$ cat src/rtl/legv8_ctrl_pkg.sv
// Shared types and encodings for the LEGv8 multi-cycle and pipelined control.
package legv8_ctrl_pkg;

  typedef enum logic [2:0] {
    ST_FETCH, ST_DECODE, ST_EXEC, ST_MEM, ST_WB, ST_TRAP
  } state_t;

  typedef enum logic [2:0] {
    CL_RTYPE, CL_LDUR, CL_STUR, CL_CBZ, CL_B, CL_ILLEGAL
  } instr_class_t;

  localparam logic [10:0] OP_ADD  = 11'b10001011000;
  localparam logic [10:0] OP_SUB  = 11'b11001011000;
  localparam logic [10:0] OP_AND  = 11'b10001010000;
  localparam logic [10:0] OP_ORR  = 11'b10101010000;
  localparam logic [10:0] OP_LDUR = 11'b11111000010;
  localparam logic [10:0] OP_STUR = 11'b11111000000;
  localparam logic [7:0]  OP_CBZ_PFX = 8'b10110100;
  localparam logic [5:0]  OP_B_PFX   = 6'b000101;

  localparam logic [1:0] ALU_ADD    = 2'b00;
  localparam logic [1:0] ALU_PASS_B = 2'b01;
  localparam logic [1:0] ALU_FUNC   = 2'b10;

  localparam logic [1:0] CAUSE_NONE    = 2'b00;
  localparam logic [1:0] CAUSE_ILLEGAL = 2'b01;
  localparam logic [1:0] CAUSE_IMEM    = 2'b10;
  localparam logic [1:0] CAUSE_DMEM    = 2'b11;

endpackage

$ cat src/rtl/legv8_opcode_decode.sv
// Combinational opcode -> instruction class decoder, shared with the pipelined control.
module legv8_opcode_decode
  import legv8_ctrl_pkg::*;
(
  input  logic [10:0]  opcode,
  output instr_class_t iclass
);

  always_comb begin
    iclass = CL_ILLEGAL;
    if (opcode == OP_ADD || opcode == OP_SUB || opcode == OP_AND || opcode == OP_ORR)
      iclass = CL_RTYPE;
    else if (opcode == OP_LDUR)
      iclass = CL_LDUR;
    else if (opcode == OP_STUR)
      iclass = CL_STUR;
    else if (opcode[10:3] == OP_CBZ_PFX)
      iclass = CL_CBZ;
    else if (opcode[10:5] == OP_B_PFX)
      iclass = CL_B;
  end

endmodule

$ cat src/rtl/legv8_multicycle_ctrl.sv
// Multi-cycle LEGv8 sequencer: FETCH/DECODE/EXEC/MEM/WB with memory timeouts and retire count.
module legv8_multicycle_ctrl
  import legv8_ctrl_pkg::*;
#(
  parameter int TIMEOUT = 16,
  parameter int CNT_W   = 32
) (
  input  logic             CLOCK,
  input  logic             RESET,
  input  logic [10:0]      OPCODE,
  input  logic             ALU_ZERO,
  input  logic             IMEM_READY,
  input  logic             DMEM_READY,
  output logic             IMEM_REQ,
  output logic             IR_WRITE,
  output logic             DMEM_REQ,
  output logic             DMEM_WE,
  output logic             REG2LOC,
  output logic             ALUSRC,
  output logic [1:0]       ALU_OP,
  output logic             REGWRITE,
  output logic             MEM2REG,
  output logic             PC_WRITE,
  output logic             PC_SRC,
  output logic             TRAP,
  output logic [1:0]       TRAP_CAUSE,
  output logic [CNT_W-1:0] INSTR_COUNT
);

  localparam int WAIT_W = $clog2(TIMEOUT + 1);
  localparam logic [WAIT_W-1:0] WAIT_MAX = WAIT_W'(TIMEOUT);

  state_t             state, state_nxt;
  instr_class_t       cls_q, cls_dec;
  logic [1:0]         cause_q, cause_nxt;
  logic [WAIT_W-1:0]  wait_q;
  logic               wait_inc;
  logic [CNT_W-1:0]   count_q;

  legv8_opcode_decode u_decode (
    .opcode (OPCODE),
    .iclass (cls_dec)
  );

  always_ff @(posedge CLOCK or posedge RESET) begin
    if (RESET) begin
      state   <= ST_FETCH;
      cls_q   <= CL_ILLEGAL;
      cause_q <= CAUSE_NONE;
      wait_q  <= '0;
      count_q <= '0;
    end else begin
      state   <= state_nxt;
      cause_q <= cause_nxt;
      if (state == ST_DECODE)
        cls_q <= cls_dec;
      if (state_nxt != state)
        wait_q <= '0;
      else if (wait_inc)
        wait_q <= wait_q + 1'b1;
      if (PC_WRITE)
        count_q <= count_q + 1'b1;
    end
  end

  always_comb begin
    state_nxt = state;
    cause_nxt = cause_q;
    wait_inc  = 1'b0;
    IMEM_REQ  = 1'b0;
    IR_WRITE  = 1'b0;
    DMEM_REQ  = 1'b0;
    DMEM_WE   = 1'b0;
    REG2LOC   = 1'b0;
    ALUSRC    = 1'b0;
    ALU_OP    = ALU_ADD;
    REGWRITE  = 1'b0;
    MEM2REG   = 1'b0;
    PC_WRITE  = 1'b0;
    PC_SRC    = 1'b0;
    TRAP      = 1'b0;
    case (state)
      ST_FETCH: begin
        // Suppress the request while reset is held so nothing leaks during abort.
        if (!RESET) begin
          IMEM_REQ = 1'b1;
          if (IMEM_READY) begin
            IR_WRITE  = 1'b1;
            state_nxt = ST_DECODE;
          end else if (wait_q == WAIT_MAX) begin
            state_nxt = ST_TRAP;
            cause_nxt = CAUSE_IMEM;
          end else begin
            wait_inc = 1'b1;
          end
        end
      end
      ST_DECODE: begin
        REG2LOC = (cls_dec == CL_STUR) || (cls_dec == CL_CBZ);
        if (cls_dec == CL_ILLEGAL) begin
          state_nxt = ST_TRAP;
          cause_nxt = CAUSE_ILLEGAL;
        end else begin
          state_nxt = ST_EXEC;
        end
      end
      ST_EXEC: begin
        case (cls_q)
          CL_RTYPE: begin
            ALU_OP    = ALU_FUNC;
            state_nxt = ST_WB;
          end
          CL_LDUR, CL_STUR: begin
            ALU_OP    = ALU_ADD;
            ALUSRC    = 1'b1;
            state_nxt = ST_MEM;
          end
          CL_CBZ: begin
            ALU_OP    = ALU_PASS_B;
            REG2LOC   = 1'b1;
            PC_WRITE  = 1'b1;
            PC_SRC    = ALU_ZERO;
            state_nxt = ST_FETCH;
          end
          CL_B: begin
            PC_WRITE  = 1'b1;
            PC_SRC    = 1'b1;
            state_nxt = ST_FETCH;
          end
          default: begin
            state_nxt = ST_TRAP;
            cause_nxt = CAUSE_ILLEGAL;
          end
        endcase
      end
      ST_MEM: begin
        DMEM_REQ = 1'b1;
        ALUSRC   = 1'b1;
        DMEM_WE  = (cls_q == CL_STUR);
        if (DMEM_READY) begin
          if (cls_q == CL_STUR) begin
            PC_WRITE  = 1'b1;
            state_nxt = ST_FETCH;
          end else begin
            state_nxt = ST_WB;
          end
        end else if (wait_q == WAIT_MAX) begin
          state_nxt = ST_TRAP;
          cause_nxt = CAUSE_DMEM;
        end else begin
          wait_inc = 1'b1;
        end
      end
      ST_WB: begin
        REGWRITE  = 1'b1;
        MEM2REG   = (cls_q == CL_LDUR);
        PC_WRITE  = 1'b1;
        state_nxt = ST_FETCH;
      end
      ST_TRAP: begin
        TRAP = 1'b1;
      end
      default: begin
        state_nxt = ST_FETCH;
      end
    endcase
  end

  assign TRAP_CAUSE  = cause_q;
  assign INSTR_COUNT = count_q;

endmodule

$ cat config.mk
export PLATFORM = asap7
export DESIGN_NAME = legv8_multicycle_ctrl
export DESIGN_NICKNAME = d
export VERILOG_FILES = /design/src/rtl/legv8_ctrl_pkg.sv /design/src/rtl/legv8_opcode_decode.sv /design/src/rtl/legv8_multicycle_ctrl.sv
export SDC_FILE = /design/constraint.sdc
export NUM_CORES = 1
export LEC_CHECK = 0
export ABC_AREA = 1
export BUFFER_PORTS_ARGS = -buffer_cell BUFx2_ASAP7_75t_R
export CORE_MARGIN = 0.75
export CORE_UTILIZATION = 58
export CORNER = BC
export DETAILED_ROUTE_END_ITERATION = 6
export GPL_ROUTABILITY_DRIVEN = 1
export GPL_TIMING_DRIVEN = 0
export PLACE_DENSITY = 0.95
export REMOVE_ABC_BUFFERS = 1
export SLEW_MARGIN = 0
export SYNTH_ARGS = -nofsm -noshare
export SYNTH_HDL_FRONTEND = slang
export SYNTH_SLANG_ARGS = --single-unit
$ cat constraint.sdc
# times in ps, capacitances in fF
create_clock -name CLOCK -period 310 [get_ports CLOCK]
set_input_delay 62 -clock CLOCK [delete_from_list [all_inputs] [get_ports CLOCK]]
set_output_delay 62 -clock CLOCK [all_outputs]
set_load 10 [all_outputs]
==> results of run 1 <==
==> cell usage after synthesis (4+ instances only) <==
master	number
AND2x2	8
NOR3x1	16
NOR3x2	4
NAND2x1	49
OAI21x1	15
AND3x1	11
XOR2x2	23
DFFASRHQNx1	45
NAND2x2	4
NAND3x1	15
OR2x2	4
AOI21x1	13
NOR2x2	5
INVx1	73
OR4x1	5
NOR2x1	53
AO21x1	11
==> area by class of cell <==
| cell class | count | area, um^2 | share of cell area [%] |
|---|---|---|---|
| Multi-Input combinational cell | 251 | 28.66 | 48.13 |
| Sequential cell | 45 | 17.06 | 28.64 |
| Timing Repair Buffer | 73 | 5.540 | 9.302 |
| Inverter | 79 | 3.660 | 6.144 |
| Tap cell | 68 | 1.983 | 3.329 |
| Tie cell | 45 | 1.968 | 3.305 |
| Clock buffer | 7 | 0.6124 | 1.028 |
| Clock inverter | 1 | 0.07290 | 0.1224 |
==> metal layers <==
layer	track usage (%)	wire, um	part of all wire, %
M7	0	0	0
M6	0	0	0
M5	2.448	24	2.7
M4	2.034	88	10
M3	21.08	478	54
M2	19.53	286	33
==> sequential cells by signal, indices dropped and copies added, names as in the netlist <==
name / flops
state: 3
cls_q: 3
TRAP_CAUSE: 2
wait_q: 5
INSTR_COUNT: 32
==> how the worst min path moves through the flow <==
stage	from	endpoint	depth (start not counted)
floorplan	TRAP_CAUSE[0]	TRAP_CAUSE[0]	1
global placement	TRAP_CAUSE[0]	TRAP_CAUSE[0]	1
detailed placement	TRAP_CAUSE[0]	TRAP_CAUSE[0]	1
CTS	TRAP_CAUSE[0]	TRAP_CAUSE[0]	1
global route	TRAP_CAUSE[0]	TRAP_CAUSE[0]	1
finish	TRAP_CAUSE[0]	TRAP_CAUSE[0]	1
==> power breakdown <==
part           internal [mW]  switching (mW)
clock network         0.0424          0.0691
registers              0.147         0.00238
logic                 0.0120          0.0317
==> cell families (layout without fill, tap and decap cells) <==
kind of cell | after synthesis | in the layout | synth area share, %
AO/OA/AOI/OAI | 44 | 44 | 9.617
XOR/XNOR | 26 | 26 | 8.367
buffers and inverters | 84 | 160 | 8.803
flip-flops | 45 | 45 | 33.99
other | 1 | 45 | 0.08716
AND/OR/NAND/NOR | 181 | 181 | 39.13
==> repair_timing <==
action                                  4_1_cts  5_1_grt
setup buffers                                 5        6
resized for setup                             1        0
pin swaps                                     0        1
endpoints found under the setup margin        4        2
==> metrics by stage <==
step                      worst slack, ps  area, um^2  hold slack, ps  setup TNS, ps  cells
after floorplan                     9.051       51.34           36.93              0    420
after global placement             -26.41       57.84           38.17         -151.7    550
after detailed placement           -28.29       57.84           38.29         -172.3    550
after CTS                          -12.98       58.98           38.73         -12.98    563
after global routing                2.055       59.56           39.85              0    569
final                               9.631       59.56           38.72              0    569
==> flow_metrics.env, run 1 <==
export IMPL_synth_top_cell_by_area="DFFASRHQNx1"
export IMPL_final_core_util_pct=69.85
export IMPL_grt_pass1_vias=3350
export IMPL_yosys_area_top_type_share_pct=33.99
export IMPL_synth_seq_cells=45
export IMPL_root_buffer="BUFx2"
export IMPL_worst_pin_slew_ps=149.5
export IMPL_cp_num_cells=8
export IMPL_die_area_um2=116.7
export IMPL_start_kind="flop"
export IMPL_drtIter0Drc=54
export IMPL_crit_buf_inv=4
export IMPL_ctsHoldBuffers=0
export IMPL_r2r_end="INSTR_COUNT[20]"
export IMPL_syn_inst=381
export IMPL_core_um2=85.26
export IMPL_drc=0
export IMPL_nFillCells=364
export IMPL_cp_max_fo=8
export IMPL_wl_per_cell_um=1.543
export IMPL_rsz0062_at_grt="false"
export IMPL_path_class="flop to primary output"
export IMPL_die_h_um=10.80
export IMPL_vias=3483
export IMPL_gp_congestion=0.5787
export IMPL_synthDistinctLibCells=34
export IMPL_die_w_um=10.80
export IMPL_async_flop_share_pct=100.0
export IMPL_hold_path_class="flop to flop"
export IMPL_fmax_mhz=3329
export IMPL_r2r_cells=8
export IMPL_crit_path_max_incr_delay_ps=50
export IMPL_clk_path_buf_depth=2
export IMPL_numPortBuffers=62
export IMPL_cts_buffers=5
export IMPL_cp_end_kind="primary output"
export IMPL_ir_drop_mv=2.354
export IMPL_final_common_cell="INVx1"
export IMPL_status="completed"
export IMPL_layout_drive_gt1_share_pct=28.14
export IMPL_synth_ff_type="DFFASRHQNx1"
export IMPL_finalPower_mw=0.3044
export IMPL_dp_hpwl_um=707.4
export IMPL_critPathLaunch="state[1]"
export IMPL_nNetsFinal=516
export IMPL_leakagePower_nw=32.87
export IMPL_cp_cell_sequence="BUFx3, BUFx3, NOR2x2, NAND2x2, OAI21x1, NOR2x2, INVx3, BUFx2"
export IMPL_grt_max_degree=47
export IMPL_cpMaxStageDelayCell="DFFASRHQNx1"
export IMPL_p_per_area_nw_per_um2=5110
export IMPL_ios=63
export IMPL_h_tree_depth=2
export IMPL_clk_pin_slew_worst_paths_ps=30
export IMPL_ys_warn_count=1
export IMPL_max_slew_margin_pct=53.30
export IMPL_r2r_slack_ps=60
export IMPL_cts_tree="done"
export IMPL_final_hold_viol_count=0
export IMPL_cp_top_family="buffers and inverters"
export IMPL_fp_row_count=34
export IMPL_crit_required_ps=248
export IMPL_diodes=0
export IMPL_synth_area_leaders="DFFASRHQNx1 34%, NOR2x1 9.2%, NAND2x1 8.5%"
export IMPL_grt_use_total_pct=9.338
export IMPL_rr_startpoint="state[2]"
export IMPL_ys_seq_area_share_pct=33.99
export IMPL_grt_overflow_total=0
export IMPL_insertion_delay_ps=40
export IMPL_period_share_pct=96.89
export IMPL_syn_cell_area_um2=50.18
export IMPL_avgSynthCellArea_um2=0.1317
export IMPL_skew_ps=3.642
export IMPL_wl_um=878
export IMPL_vias_per_cell=6.121
export IMPL_area_delta_synth_final_pct=18.68
export IMPL_ant_nets=0
export IMPL_min_period_ps=300.4
export IMPL_mostFrequentLayoutCells="72 x INVx1, 68 x BUFx2, 53 x NOR2x1"
export IMPL_first_pass_iters=4
export IMPL_drv_cap=0
export IMPL_cts_sinks=45
export IMPL_worstPathArrival_ps=238
export IMPL_grt_pass1_wl_um=1407
export IMPL_finalSetupViolations=0
export IMPL_start_util_pct=58.86
export IMPL_cp_endpoint="PC_WRITE"
export IMPL_finalMaxSlewViolations=0
(Power assumes the default switching activity.)
==> run 2, diff against run 1 <==
Settings changed: ABC_AREA 1 to unset, CORE_UTILIZATION 58 to 56, PLACE_DENSITY 0.95 to 0.94.
==> run 2 against run 1 <==
Sequential power up 68%. Synthesized cell count down 21%. Final cell count down 17%. Critical path type is now input port to primary output. Critical endpoint is now IR_WRITE. Highest routed layer unchanged.
==> flow_metrics.env, run 2 <==
export IMPL_status="completed"
export IMPL_dp_cells=460
export IMPL_min_period_ps=298.7
export IMPL_r2r_end="INSTR_COUNT[21]"
export IMPL_drtIter0Drc=77
export IMPL_r2r_slack_ps=52
export IMPL_grt_max_degree=47
export IMPL_nNetsFinal=424
export IMPL_final_core_util_pct=69.57
export IMPL_numPortBuffers=62
export IMPL_clk_pin_slew_worst_paths_ps=29
export IMPL_period_share_pct=96.36
export IMPL_rr_startpoint="INSTR_COUNT[8]"
export IMPL_root_buffer="BUFx2"
export IMPL_worst_pin_slew_ps=164.0
export IMPL_seqCellArea_um2=17.06
export IMPL_worstHoldStart="INSTR_COUNT[31]"
export IMPL_cts_sinks=45
export IMPL_synth_top_cell_by_area="DFFASRHQNx1"
export IMPL_synthDistinctLibCells=37
export IMPL_ys_seq_area_share_pct=41.01
export IMPL_mostFrequentLayoutCells="67 x BUFx2, 60 x INVx1, 45 x DFFASRHQNx1, 45 x TIEHIx1, 25 x XNOR2x2"
export IMPL_hold_path_depth=2
export IMPL_r2r_cells=6
export IMPL_timing_final_ws_setup_ps=11.29
export IMPL_skew_ps=4.353
export IMPL_synth_area_leaders="DFFASRHQNx1 41%, XNOR2x2 9.6%, INVx1 6.4%"
export IMPL_start_util_pct=57.88
export IMPL_synth_ff_type="DFFASRHQNx1"
export IMPL_gp_congestion=0.5474
export IMPL_synth_seq_cells=45
export IMPL_die_w_um=10.12
export IMPL_finalSetupViolations=0
export IMPL_nFillCells=363
export IMPL_die_area_um2=102.4
export IMPL_clk_path_buf_depth=2
export IMPL_leakagePower_nw=26.18
export IMPL_cp_end_kind="primary output"
export IMPL_rsz0062_at_grt="false"
export IMPL_start_kind="input port"
export IMPL_diodes=0
export IMPL_max_slew_margin_pct=48.74
export IMPL_wl_per_cell_um=1.626
export IMPL_crit_required_ps=248
export IMPL_final_common_cell="BUFx2"
export IMPL_ios=63
export IMPL_dp_hpwl_um=608.6
export IMPL_cp_max_fo=46
export IMPL_finalMaxSlewViolations=0
export IMPL_final_hold_viol_count=0
export IMPL_hold_path_class="flop to flop"
export IMPL_die_h_um=10.12
export IMPL_vias_per_cell=6.591
export IMPL_cts_tree="done"
export IMPL_h_tree_depth=2
export IMPL_syn_cell_area_um2=41.60
export IMPL_grt_use_total_pct=9.515
export IMPL_core_um2=71.86
export IMPL_syn_inst=302
export IMPL_layout_drive_gt1_share_pct=33.58
export IMPL_yosysMostFrequentCell="INVx1"
export IMPL_grt_pass1_vias=2926
export IMPL_finalPower_mw=0.8089
export IMPL_ys_warn_count=1
export IMPL_drv_cap=0
export IMPL_first_pass_iters=3
export IMPL_drc=0
export IMPL_multi_input_area_um2=20.91
export IMPL_ir_drop_mv=4.598
export IMPL_vias=3098
export IMPL_ant_nets=0
export IMPL_final_cells=470
export IMPL_worstPathArrival_ps=237
export IMPL_fin_setup_tns_ps=0
export IMPL_fmax_mhz=3348
export IMPL_path_class="input port to primary output"
export IMPL_avgSynthCellArea_um2=0.1377
export IMPL_grt_overflow_total=0
export IMPL_whs_endpoint="INSTR_COUNT[31]"
export IMPL_async_flop_share_pct=100.0
export IMPL_insertion_delay_ps=40
export IMPL_grt_pass1_wl_um=1264
export IMPL_p_per_area_nw_per_um2=16180
export IMPL_wl_um=764
export IMPL_largest_reg_flops=32
export IMPL_fp_row_count=31
export IMPL_cts_buffers=5
export IMPL_yosys_area_top_type_share_pct=41.01
export IMPL_synth_top_cells_by_count="61 x INVx1, 45 x DFFASRHQNx1, 25 x XNOR2x2"
export IMPL_area_delta_synth_final_pct=20.19
export IMPL_pre_cts_slack_ps=-38.92
## run 2: per-layer routing
metal | routed length [um] | vias to the layer above | GRT usage [%]
M1 | - | 1163 | -
M2 | 244 | 1680 | 19.75
M3 | 417 | 221 | 21.25
M4 | 82 | 34 | 2.961
M5 | 20 | 0 | 2.075
M6 | 0 | 0 | 0
M7 | 0 | - | 0
## run 2: power by group
part | switching [mW] | internal (mW)
logic | 0.287 | 0.157
clock network | 0.0694 | 0.0458
registers | 0.0453 | 0.204
## run 2: area by class of cell
class	instances	share of cell area, %
multi-input cells	184	41.82
flip-flops and latches	45	34.12
repair buffers	65	9.682
inverters	62	5.483
tie cells	45	3.937
well taps	62	3.616
clock buffers	6	1.196
clock inverters	1	0.1458
## run 2: per-stage QoR
| step | area (um^2) | hold slack (ps) |
|---|---|---|
| 3_3_place_gp | 48.99 | 41.75 |
| 2_1_floorplan | 42.66 | 49.07 |
| 3_5_place_dp | 48.99 | 42.24 |
| 4_1_cts | 49.85 | 42.60 |
| 5_1_grt | 49.99 | 44.13 |
| 6_report | 49.99 | 42.18 |
## run 2: worst max path at each step
stage,start,endpoint,slack [ps]
global placement,RESET,IR_WRITE,-36
global route,state[0],PC_WRITE,4
detailed placement,RESET,IR_WRITE,-39
floorplan,RESET,IR_WRITE,-20
CTS,state[1],PC_WRITE,5
finish,RESET,IR_WRITE,11
## run 2: critical path, cell delays in order
cell and delay [ps]:
BUFx2 14, INVx2 53, AND4x1 39, AND2x2 19
BUFx2 25
## run 2: kinds of logic after synthesis
group / count (synthesis) / synth area share, %
flops: 45 / 41.01
simple gates: 110 / 25.55
compound gates: 40 / 11.32
xor+xnor: 34 / 13.39
other cells: 1 / 0.1052
buf+inv: 72 / 8.623
## run 2: what timing repair did
action | 4_1_cts | 5_1_grt
setup buffers | 2 | 1
endpoints found under the setup margin | 3 | 1
resized for setup | 1 | 0
cloned | 0 | 0
hold buffers | 0 | 0
